**src/rtl/load_store_unit.sv**
```systemverilog
// -----------------------------------------------------------------------------
// load_store_unit
//
// Single-outstanding load/store engine between a pipeline and a simple
// combinational-read data memory. A request is accepted in IDLE, checked for
// alignment and range, and then either answered immediately with an error or
// walked through SETUP (1 cycle) and ACCESS (WAIT_CYCLES cycles) before the
// response is presented in RESP until the pipeline takes it.
//
// Ports
//   clk, rst                    clock, asynchronous active-high reset
//   req_valid / req_ready       request handshake
//   req_we, req_byte,
//   req_signed, req_addr,
//   req_wdata                   request fields (store / byte / sign / addr / data)
//   resp_valid / resp_ready     response handshake
//   resp_rdata, resp_err        load result (0 for stores/errors), error flag
//   mem_raddr, mem_waddr,
//   mem_wdata, mem_en,
//   mem_byte_en                 memory request (mem_en = one-cycle write strobe)
//   mem_data                    memory read data, combinational from mem_raddr
// -----------------------------------------------------------------------------
module load_store_unit #(
    parameter int MEM_BYTES   = 512,
    parameter int WAIT_CYCLES = 1
) (
    input  logic        clk,
    input  logic        rst,
    input  logic        req_valid,
    output logic        req_ready,
    input  logic        req_we,
    input  logic        req_byte,
    input  logic        req_signed,
    input  logic [31:0] req_addr,
    input  logic [31:0] req_wdata,
    output logic        resp_valid,
    input  logic        resp_ready,
    output logic [31:0] resp_rdata,
    output logic        resp_err,
    output logic [31:0] mem_raddr,
    output logic [31:0] mem_waddr,
    output logic [31:0] mem_wdata,
    output logic        mem_en,
    output logic        mem_byte_en,
    input  logic [31:0] mem_data
);

    localparam logic [1:0] IDLE   = 2'd0;
    localparam logic [1:0] SETUP  = 2'd1;
    localparam logic [1:0] ACCESS = 2'd2;
    localparam logic [1:0] RESP   = 2'd3;

    localparam logic [3:0] LAST_WAIT = 4'(WAIT_CYCLES - 1);

    logic [1:0]  state_q, state_d;
    logic        we_q, we_d;
    logic        byte_q, byte_d;
    logic        signed_q, signed_d;
    logic        err_q, err_d;
    logic [31:0] addr_q, addr_d;
    logic [31:0] wdata_q, wdata_d;
    logic [31:0] rdata_q, rdata_d;
    logic [3:0]  wait_q, wait_d;

    logic        accept;
    logic        req_err;
    logic [32:0] end_addr;
    logic [31:0] load_val;
    logic        in_mem;
    logic        store_hold;

    // req_ready is gated by rst directly so it is low for the whole reset
    // pulse and rises in the same cycle reset is released.
    assign req_ready = (state_q == IDLE) && !rst;
    assign accept    = req_valid && req_ready;

    // Last byte touched, computed one bit wider so addresses near 2^32 do
    // not wrap back into range.
    assign end_addr = {1'b0, req_addr} + (req_byte ? 33'd0 : 33'd3);
    assign req_err  = (!req_byte && (req_addr[1:0] != 2'b00)) ||
                      (end_addr >= 33'(MEM_BYTES));

    always_comb begin
        if (!byte_q) begin
            load_val = mem_data;
        end else if (signed_q) begin
            load_val = {{24{mem_data[7]}}, mem_data[7:0]};
        end else begin
            load_val = {24'd0, mem_data[7:0]};
        end
    end

    always_comb begin
        state_d  = state_q;
        we_d     = we_q;
        byte_d   = byte_q;
        signed_d = signed_q;
        err_d    = err_q;
        addr_d   = addr_q;
        wdata_d  = wdata_q;
        rdata_d  = rdata_q;
        wait_d   = wait_q;
        case (state_q)
            IDLE: begin
                if (accept) begin
                    we_d     = req_we;
                    byte_d   = req_byte;
                    signed_d = req_signed;
                    addr_d   = req_addr;
                    wdata_d  = req_wdata;
                    err_d    = req_err;
                    rdata_d  = 32'd0;
                    state_d  = req_err ? RESP : SETUP;
                end
            end
            SETUP: begin
                wait_d  = 4'd0;
                state_d = ACCESS;
            end
            ACCESS: begin
                if (wait_q == LAST_WAIT) begin
                    rdata_d = we_q ? 32'd0 : load_val;
                    state_d = RESP;
                end else begin
                    wait_d = wait_q + 4'd1;
                end
            end
            default: begin
                if (resp_ready) begin
                    state_d = IDLE;
                end
            end
        endcase
    end

    always_ff @(posedge clk or posedge rst) begin
        if (rst) begin
            state_q  <= IDLE;
            we_q     <= 1'b0;
            byte_q   <= 1'b0;
            signed_q <= 1'b0;
            err_q    <= 1'b0;
            addr_q   <= 32'd0;
            wdata_q  <= 32'd0;
            rdata_q  <= 32'd0;
            wait_q   <= 4'd0;
        end else begin
            state_q  <= state_d;
            we_q     <= we_d;
            byte_q   <= byte_d;
            signed_q <= signed_d;
            err_q    <= err_d;
            addr_q   <= addr_d;
            wdata_q  <= wdata_d;
            rdata_q  <= rdata_d;
            wait_q   <= wait_d;
        end
    end

    assign in_mem = (state_q == SETUP) || (state_q == ACCESS);

    // Store address/data are also held through RESP so they never move in
    // the cycle right after the write strobe, even with a 1-cycle ACCESS.
    assign store_hold = we_q && !err_q && (in_mem || (state_q == RESP));

    assign mem_en      = (state_q == ACCESS) && we_q && (wait_q == 4'd0);
    assign mem_byte_en = in_mem && byte_q;
    assign mem_raddr   = (in_mem && !we_q) ? addr_q : 32'd0;
    assign mem_waddr   = store_hold ? addr_q : 32'd0;
    assign mem_wdata   = store_hold ? wdata_q : 32'd0;

    assign resp_valid = (state_q == RESP);
    assign resp_rdata = resp_valid ? rdata_q : 32'd0;
    assign resp_err   = resp_valid && err_q;

endmodule

```
**config.mk**
```make
export PLATFORM = asap7
export DESIGN_NAME = load_store_unit
export DESIGN_NICKNAME = d
export VERILOG_FILES = /design/src/rtl/load_store_unit.sv
export SDC_FILE = /design/constraint.sdc
export NUM_CORES = 1
export LEC_CHECK = 0
export ABC_CLOCK_PERIOD_IN_PS = 770
export BUFFER_PORTS_ARGS = -buffer_cell BUFx3_ASAP7_75t_R
export CAP_MARGIN = 0
export CORE_MARGIN = 1
export CORE_UTILIZATION = 36
export CORNER = BC
export CTS_CLUSTER_SIZE = 24
export DETAILED_ROUTE_END_ITERATION = 8
export SLEW_MARGIN = 20
export SYNTH_ARGS = -nofsm -noshare
export SYNTH_HDL_FRONTEND = slang
export SYNTH_SLANG_ARGS = --single-unit
```
**constraint.sdc**
```tcl
# times in ps, capacitances in fF
create_clock -name clk -period 770 [get_ports clk]
set_input_delay 38.5 -clock clk [delete_from_list [all_inputs] [get_ports clk]]
set_output_delay 38.5 -clock clk [all_outputs]
set_load 2 [all_outputs]
```
Yosys cells after proc, flatten, opt, wreduce, memory -nomap -nowiden
Cells that the tools add are included.
{"block": "totals", "ff_bits": 106, "in_bits": 103, "output_inout_bits": 133, "elab_cells": 63}
{"block": "classes", "n_addsub": 2, "n_lt_le_gt_ge": 1, "n_eq_ne": 6, "n_mux": 18, "n_reduce_logical": 27}
{"cell": "32-bit 2-to-1 mux", "count": 9}
{"cell": "32-bit one-hot mux with 2 select lines", "count": 1}
{"cell": "32-bit by 2-bit adder with 33-bit output", "count": 1}
{"cell": "33-bit by 10-bit >= comparator with 1-bit output, second input constant", "count": 1}
{"cell": "1-bit logical AND", "count": 10}
{"cell": "2-bit 2-to-1 mux", "count": 5}
{"cell": "4-bit one-hot mux with 2 select lines", "count": 1}
{"cell": "2-bit != test, second input constant", "count": 3}
{"cell": "2-bit one-hot mux with 3 select lines", "count": 1}
{"cell": "3-bit AND reduction", "count": 2}
{"cell": "2-bit nonzero test", "count": 3}
{"cell": "4-bit by 1-bit adder with 4-bit output, second input constant", "count": 1}
{"cell": "2-bit equality test, second input constant", "count": 2}
{"cell": "1-bit zero test", "count": 4}
{"cell": "4-bit zero test", "count": 1}
{"cell": "4-bit 2-to-1 mux", "count": 1}
{"cell": "2-bit AND reduction", "count": 2}
{"cell": "4-bit nonzero test", "count": 1}
{"cell": "1-bit logical OR", "count": 3}
{"cell": "2-bit by 1-bit equality test with 1-bit output, second input constant", "count": 1}
{"cell": "2-bit zero test", "count": 1}

Longest topological paths before layout
Gate-level depths: netlist (run 1).
{"block": "depth", "ltp_word": 7, "mapped_depth": 8, "mapped_depth_nobuf": 7}

Worst setup path after synthesis (run 1)
No wires, ideal clock.
{"block": "synth_path", "path_kind": "input to register", "start": "in rst", "end": "reg rdata_q[16]", "setup_time_ps": 14.8, "arrival_ps": 423.9, "t_required_ps": 755.2, "slack_ps": 331.4, "cell_stages": 6, "path_buffers": 1, "cell_sequence": "INVx1 AND3x2 OA21x2 BUFx2 AND3x1 AO21x1"}
{"block": "synth_via", "elab_chain_len": 5}
{"element": "from (decl)", "line": "28", "source": "input logic rst,"}
{"element": "1-bit zero test (no source line)"}
{"element": "1-bit logical AND", "line": "74", "source": "assign req_ready = (state_q == IDLE) && !rst;"}
{"element": "1-bit logical AND", "line": "75", "source": "assign accept = req_valid && req_ready;"}
{"element": "2-bit != test (no source line)"}
{"element": "3-bit AND reduction (no source line)"}
{"element": "to (signal assigned)", "line": "155", "source": "rdata_q <= rdata_d;"}
{"element": "to (decl)", "line": "62", "source": "logic [31:0] rdata_q, rdata_d;"}
No other way between the ends.
A chain may end at the register's enable or synchronous reset.

Worst setup path in the final report (run 1)
{"block": "layout_path", "start": "reg state_q[0]", "end": "out mem_waddr[20]"}
{"block": "layout_via", "elab_chain_len": 5, "word_cells_on_any_way": 7, "classes_between": "eq/ne (3); mux (1); reduce/logical (3)"}
{"element": "from (decl)", "line": "55", "source": "logic [1:0] state_q, state_d;"}
{"element": "from (signal assigned)", "line": "148", "source": "state_q <= state_d;"}
{"element": "2-bit by 1-bit equality test with 1-bit output or 2-bit equality test (tied branches)", "line": "160", "source": "assign in_mem = (state_q == SETUP) || (state_q == ACCESS);"}
{"element": "1-bit logical OR", "line": "160"}
{"element": "1-bit logical OR (*)", "line": "164", "source": "assign store_hold = we_q && !err_q && (in_mem || (state_q == RESP));"}
{"element": "1-bit logical AND (*)", "line": "164"}
{"element": "32-bit 2-to-1 mux (*)", "line": "169", "source": "assign mem_waddr = store_hold ? addr_q : 32'd0;"}
{"element": "to (decl)", "line": "41", "source": "output logic [31:0] mem_waddr,"}
Mark *: on every way between the ends. The rest lies on a longest branch, timed or not.

==> results of run 1 <==
-- cells by family after synthesis --
kind of cell / after synthesis
flip-flops: 106
AO/OA/AOI/OAI: 151
XOR/XNOR: 8
other: 1
buffers and inverters: 95
AND/OR/NAND/NOR: 299
-- final cells by class --
| type | instances | area share [%] |
|---|---|---|
| Clock buffer | 11 | 1.09 |
| Clock inverter | 5 | 0.597 |
| Inverter | 49 | 1.77 |
| Multi-Input combinational cell | 458 | 36.3 |
| Sequential cell | 106 | 32.9 |
| Tap cell | 116 | 2.77 |
| Tie cell | 106 | 3.80 |
| Timing Repair Buffer | 292 | 20.7 |
-- stage by stage --
stage	power, mW	hold WS [ps]	cells	setup WS, ps	instance area (um2)
3_3_place_gp	0.948	39.4	1074	376	116
2_1_floorplan	0.813	34.0	765	331	94.9
3_5_place_dp	0.949	39.8	1074	371	116
4_1_cts	1.08	0.320	1135	403	121
6_report	1.07	3.05	1143	394	122
5_1_grt	1.11	0.170	1143	385	122
-- registers in the layout, indices dropped and copies added, names as in the netlist --
| register | count |
|---|---|
| byte_q | 1 |
| state_q | 2 |
| signed_q | 1 |
| err_q | 1 |
| rdata_q | 32 |
| addr_q | 32 |
| we_q | 1 |
| wait_q | 4 |
| wdata_q | 32 |
-- power breakdown --
| part | total, mW | switching (mW) | internal [mW] |
|---|---|---|---|
| clock network | 0.124 | 0.0753 | 0.0483 |
| logic | 0.522 | 0.246 | 0.275 |
| registers | 0.429 | 0.0894 | 0.339 |
| total | 1.07 | 0.411 | 0.663 |
-- synth_stat cells --
| cell type | instances | area [um2] |
|---|---|---|
| DFFASRHQNx1 | 106 | 40.2 |
| NOR2x1 | 99 | 8.66 |
| NAND2x1 | 73 | 6.39 |
| OA21x2 | 72 | 7.35 |
| AO21x1 | 61 | 5.34 |
| INVx1 | 49 | 2.14 |
| AND3x1 | 47 | 4.11 |
| AND2x2 | 42 | 3.67 |
| BUFx2 | 40 | 2.92 |
| AND4x1 | 14 | 1.43 |
| AND4x2 | 6 | 0.700 |
| OR2x2 | 6 | 0.525 |
| XNOR2x2 | 5 | 0.802 |
| AO31x2 | 4 | 0.933 |
| AOI211x1 | 4 | 0.700 |
| OAI21x1 | 4 | 0.467 |
| AND5x2 | 3 | 0.875 |
| AO32x1 | 3 | 0.350 |
| BUFx4f | 3 | 0.350 |
| NAND3x1 | 3 | 0.481 |
| AND5x1 | 2 | 0.233 |
| BUFx6f | 2 | 0.292 |
| OR3x1 | 2 | 0.175 |
| XNOR2x1 | 2 | 0.350 |
| AND3x2 | 1 | 0.102 |
| AOI21x1 | 1 | 0.117 |
| AOI22x1 | 1 | 0.146 |
| BUFx3 | 1 | 0.0875 |
| OAI22x1 | 1 | 0.146 |
| OR5x1 | 1 | 0.117 |
| TIEHIx1 | 1 | 0.0437 |
| XOR2x2 | 1 | 0.160 |
-- worst paths after layout --
kind,start,end,slack [ps]
max,state_q[0],mem_waddr[20],394
min,req_addr[15],addr_q[15],3
max reg2reg,state_q[0],addr_q[22],443
min reg2reg,err_q,err_q,40
max in group asynchronous,rst,addr_q[22],704
min in group asynchronous,rst,rdata_q[24],9
-- metal layers --
layer  GRT usage [%]  up-vias  part of all wire, %
M2              19.8     3873                   40
M7                 0        -                    0
M5              2.98        0                  4.5
M6                 0        0                    0
M3              15.9      421                   46
M1                 -     2780                    -
M4              3.13      120                  9.5
-- timing repair --
item	CTS	global route
hold buffers	45	6
endpoints found under the setup margin	0	0
endpoints found under the hold margin	45	6
-- cells in the final DEF (no fill, tap or decap), drive strengths merged, types with 2 or more instances in the layout --
cell / synthesis / final
BUF: 46 / 303
DFFASRHQN: 106 / 106
TIEHI: 1 / 106
NOR2: 99 / 99
NAND2: 73 / 73
OA21: 72 / 72
AO21: 61 / 61
INV: 49 / 53
AND3: 48 / 48
AND2: 42 / 42
AND4: 20 / 20
XNOR2: 7 / 7
OR2: 6 / 6
AND5: 5 / 5
AOI211: 4 / 4
OAI21: 4 / 4
AO31: 4 / 4
AO32: 3 / 3
NAND3: 3 / 3
OR3: 2 / 2
-- critical path, cell delays in order, from the launching register on --
cell and delay (ps):
DFFASRHQNx1 71, AND2x2 33, OR3x2 42, BUFx3 52, NOR2x1 22, BUFx3 19
==> out/metrics.yaml, run 1 <==
outcome:
  status: "completed"
logic_synthesis:
  synth_adder_area_share_pct: 0
  ys_seq_area_share_pct: 44.5
  synth_seq_cells: 106
  syn_avg_cell_area_um2: 0.137
  syn_inst: 660
  synth_compound_area_share_pct: 17.2
  synth_comb_area_leader: "simple AND/OR/NAND/NOR gates"
  syn_area_um2: 90.3
  synth-xor-area-share_pct: 1.45
  yosys_warnings: 1
  ys_types: 32
  synth-simple-area-share_pct: 30.4
detailed_routing:
  drt-pass1-iter-count: 3
  antenna_left: 0
  m2Wirelength_um: 909
  post_drt_wl_per_cell_um: 1.98
  drt-total-wl_mm: 2.26
  via_per_inst: 6.29
  wl_m4_um: 214
  wl_m3_mm: 1.04
  via_count: 7194
  drc: 0
  drt_iter0_markers: 117
finish:
  final_core_util_pct: 49.5
  fin_nets: 1125
  regArea_um2: 40.2
  multiInputGateArea_um2: 44.4
  synthToLayoutAreaGrowth_pct: 35.2
  drive_gt1_share_pct: 43.9
  nFillCells: 1340
  diodes: 0
critical_path:
  crit_path_start_kind: "flip-flop"
  required_ps: 732
  criticalPathCategory: "flip-flop to output port"
  end_kind: "output port"
  arrival_ps: 338
  reg2regPathDepth: 6
  path_max_fanout: 54
clocking:
  cts_root_buf: "BUFx4"
  numCtsBuffers: 9
  h-tree-depth: 3
  clk_path_buf_depth: 2
  clock_sinks: 106
  clock_latency_ps: 50
  cts_resized: 0
  cts_tree: "done"
  path_clk_slew_ps: 24
  cts_setup_buffers: 0
pwr:
  ir_drop_mv: 2.92
  power_density_nw_per_um2: 8790
  p_leak_nw: 68.2
sta:
  max-slew-margin-rel_pct: 35.8
  setup_tns_ps: 0
  fmax_mhz: 2660
  period_minus_slack_ps: 376
  skew_ps: 3.58
  max_slew.worst_pin.slew_ps: 205
  finalCritPeriodShare_pct: 48.9
  hold_viol_final: 0
  rsz0062_at_grt: "false"
  finalMaxSlewViolations: 0
  setup_viol: 0
die:
  die_area_um2: 318
  num_rows: 58
  die_w_um: 17.8
  core_um2: 247
  die_h_um: 17.8
  initial_core_util_pct: 36.6
  pin_count: 236
min_path:
  holdCritPathClass: "input port to flip-flop"
  hold_depth: 2
place:
  numPortBuffers: 235
  gp_congestion: 0.541
  hpwl_mm: 1.64
grt:
  grt_usage_pct: 8.47
  grt_overflow: 0
  grt_pass1_wl_mm: 3.52
  grt_max_degree: 109
  grt_pass1_vias: 6729
flow_run:
  cap_violations: 0
Power figures use the tool's default switching activity.
==> run 2, diff against run 1 <==
--- a/config.mk
+++ b/config.mk
@@ -5,7 +5,8 @@
 export SDC_FILE = /design/constraint.sdc
 export NUM_CORES = 1
 export LEC_CHECK = 0
-export ABC_CLOCK_PERIOD_IN_PS = 770
+export ABC_AREA = 1
+export ABC_CLOCK_PERIOD_IN_PS = 310
 export BUFFER_PORTS_ARGS = -buffer_cell BUFx3_ASAP7_75t_R
 export CAP_MARGIN = 0
 export CORE_MARGIN = 1
==> constraint.sdc (replaced) <==
# times in ps, capacitances in fF
create_clock -name clk -period 310 [get_ports clk]
set_input_delay 15.5 -clock clk [delete_from_list [all_inputs] [get_ports clk]]
set_output_delay 15.5 -clock clk [all_outputs]
set_load 2 [all_outputs]
==> run 2 against run 1 <==
  * Non-clock buffer count rose by 177
  * Setup slack got worse by 380 ps
  * Global-route usage increased by 0.27 points
  * Power increased to 2.9 times the previous value
  * Count of clock-buffer cells in the layout down 1
  * Via count increased by 20%
  * Register-to-register slack worse by 380 ps
  * Combinational power rose to 3.4 times the previous value
  * Wire length increased by 13%
  * Final cell count rose by 28%
  * Sequential cell count unchanged
  * Clock power increased by 140%
  * Largest cell class unchanged
==> out/metrics.yaml, run 2 <==
critical_path:
  cp_common_cell: "BUFx3"  # unchanged
  crit_path_start_kind: "flip-flop"  # unchanged
  arrival_ps: 279  # was 338 ps
  required_ps: 295  # was 732 ps
  slowest_delay_ps: 60  # was 71 ps
  crit_chain: "INVx2, BUFx3, NAND2x1, AO21x1, BUFx3, NOR2x1, BUFx3"  # was AND2x2, OR3x2, BUFx3, NOR2x1, BUFx3
  cpMaxStageDelayCell: "DFFASRHQNx1"  # unchanged
  end_kind: "output port"  # unchanged
  criticalPathCategory: "flip-flop to output port"  # unchanged
  reg2reg_slack_ps: 58  # was 443 ps
  path_max_fanout: 32  # was 54
clocking:
  cts_root_buf: "BUFx4"  # unchanged
  cts_tree: "done"  # unchanged
  path_clk_slew_ps: 25  # was 24 ps
  h-tree-depth: 3  # unchanged
  clock_sinks: 106  # unchanged
  clock_latency_ps: 51  # was 50 ps
  clk_path_buf_depth: 2  # unchanged
  numCtsBuffers: 9  # unchanged
logic_synthesis:
  synth_seq_cells: 106  # unchanged
  ys_types: 33  # was 32
  yosysMostFrequentCell: "NOR2x1"  # was DFFASRHQNx1
  ys_async_sr_fraction_pct: 100  # unchanged
  synth_common_cells: "206 x NOR2x1, 106 x DFFASRHQNx1, 90 x INVx1"  # was 106 x DFFASRHQNx1, 99 x NOR2x1, 73 x NAND2x1
  syn_area_um2: 102  # was 90.3 um2
  yosys_warnings: 1  # unchanged
  yosys-top-cells-area: "DFFASRHQNx1 39%, NOR2x1 18%, AO21x1 6.8%"  # was DFFASRHQNx1 44%, NOR2x1 9.6%, OA21x2 8.1%
  yosys.area.top_type: "DFFASRHQNx1"  # unchanged
  syn_avg_cell_area_um2: 0.128  # was 0.137 um2
  ys.flop_type: "DFFASRHQNx1"  # unchanged
  synth_top_area_share_pct: 39.3  # was 44.5%
  syn_inst: 800  # was 660
  ys_seq_area_share_pct: 39.3  # was 44.5%
finish:
  drive_gt1_share_pct: 44.4  # was 43.9%
  fin_nets: 1441  # was 1125
  layout_common_cells: "242 x BUFx3, 224 x BUFx2, 206 x NOR2x1"  # was 238 x BUFx3, 106 x DFFASRHQNx1, 106 x TIEHIx1
  final_common_cell: "BUFx3"  # unchanged
  reg_top3: "addr_q (32), rdata_q (32), wdata_q (32)"  # unchanged
  diodes: 0  # unchanged
  synthToLayoutAreaGrowth_pct: 43.8  # was 35.2%
sta:
  setup_ws_ps: 15.3  # was 394 ps
  fmax_mhz: 3390
  skew_ps: 3.83  # was 3.58 ps
  finalMaxSlewViolations: 0  # unchanged
  rsz0062_at_grt: "false"  # unchanged
  max_slew.worst_pin.slew_ps: 203  # was 205 ps
  setup_viol: 0  # unchanged
  hold_viol_final: 0  # unchanged
  max-slew-margin-rel_pct: 36.6  # was 35.8%
  period_minus_slack_ps: 295
  hold_slack_ps: 2.12  # was 3.05 ps
  finalCritPeriodShare_pct: 95.1
  setup_tns_ps: 0  # unchanged
grt:
  grt_usage_pct: 8.74  # was 8.47%
  grtUsagem3_pct: 17.8  # was 15.9%
  grt_max_degree: 137  # was 109
  grt_use_m2_pct: 19.6  # was 19.8%
  grt_overflow: 0  # unchanged
  grt_pass1_vias: 8123  # was 6729
  m4_usage_pct: 2.04  # was 3.13%
  grt_pass1_wl_mm: 4.08  # was 3.52 mm
  grt.busiest_layer: "M2"  # unchanged
detailed_routing:
  drt-total-wl_mm: 2.56  # was 2.26 mm
  via_per_inst: 5.87  # was 6.29
  post_drt_wl_per_cell_um: 1.74  # was 1.98 um
  via_count: 8611  # was 7194
  drt-pass1-iter-count: 4  # was 3
  drc: 0  # unchanged
  drt_iter0_markers: 196  # was 117
  antenna_left: 0  # unchanged
die:
  num_rows: 62  # was 58
  initial_core_util_pct: 36.4  # was 36.6%
  die_area_um2: 355  # was 318 um2
  die_h_um: 18.9  # was 17.8 um
  die_w_um: 18.9  # was 17.8 um
  pin_count: 236  # unchanged
  core_um2: 281  # was 247 um2
pwr:
  p_leak_nw: 77.2  # was 68.2 nW
  ir_drop_mv: 6.68  # was 2.92 mV
  power_density_nw_per_um2: 21400  # was 8790 nW/um2
flow_run:
  cap_violations: 0  # unchanged
place:
  hpwl_mm: 1.83  # was 1.64 mm
  numPortBuffers: 235  # unchanged
  gp_congestion: 0.559  # was 0.541
  pre_cts_slack_ps: 74.3  # was 371 ps
min_path:
  holdCritPathClass: "input port to flip-flop"  # unchanged
outcome:
  status: "completed"  # unchanged
run 2: changes by cell type after synthesis, moves of 19 or more:
cell	delta
NOR2x1	+107
OAI21x1	+33
OA21x2	-46
AND3x1	-34
AO21x1	+19
INVx1	+41
OR5x1	+23
run 2: area by class of cell:
| class | instances | area, um2 |
|---|---|---|
| Clock buffer | 10 | 1.09 |
| Timing Repair Buffer | 469 | 37.9 |
| Tap cell | 124 | 3.62 |
| Tie cell | 106 | 4.64 |
| Inverter | 94 | 4.18 |
| Multi-Input combinational cell | 552 | 54.3 |
| Sequential cell | 106 | 40.2 |
| Clock inverter | 6 | 1.09 |
| Fill cell | 1582 | 134 |
run 2: logic make-up after synthesis:
| kind of cell | share of synthesized area (%) |
|---|---|
| compound gates | 14.9 |
| flops | 39.3 |
| simple gates | 36.6 |
| xor+xnor | 1.45 |
| buf+inv | 7.66 |
| other cells | 0.0428 |
run 2: report_power, final:
group          leakage, nW  switching (mW)  internal [mW]
combinational         64.0           0.869          0.895
clock                 1.38           0.200          0.103
sequential            11.9           0.251          0.835
total                 77.2            1.32           1.83
run 2: final timing paths:
path,from,to,cells after the start
min in group asynchronous,rst,wdata_q[14],4
max reg2reg,state_q[0],wdata_q[8],6
min reg2reg,rdata_q[31],rdata_q[31],1
max,state_q[0],mem_raddr[7],7
min,req_addr[18],addr_q[18],4
max in group asynchronous,rst,addr_q[28],4
run 2: stage by stage:
step	instance area [um2]	utilization (%)	power, mW	cells
floorplan	107	-	2.25	905
global placement	129	45.7	2.68	1227
detailed placement	129	45.7	2.69	1227
CTS	147	52.2	3.16	1464
global route	147	52.3	3.28	1467
finish	147	52.3	3.15	1467
run 2: critical path, delay by kind of cell (launching register included):
family                 cells  cell delay [ps]
AO/OA/AOI/OAI              1               18
buffers and inverters      4              100
flip-flops                 1               60
AND/OR/NAND/NOR            2               35
run 2: timing repair:
action,CTS,global route
gates resized for setup,0,0
hold endpoints to repair,103,3
setup buffers,0,0
setup endpoints to repair,0,0
hold buffers,221,3
run 2: routing by layer:
metal	vias to the layer above	wire, um
M1	3496	-
M2	4506	998
M3	459	1250
M4	150	177
M5	0	132
M6	0	0
M7	-	0
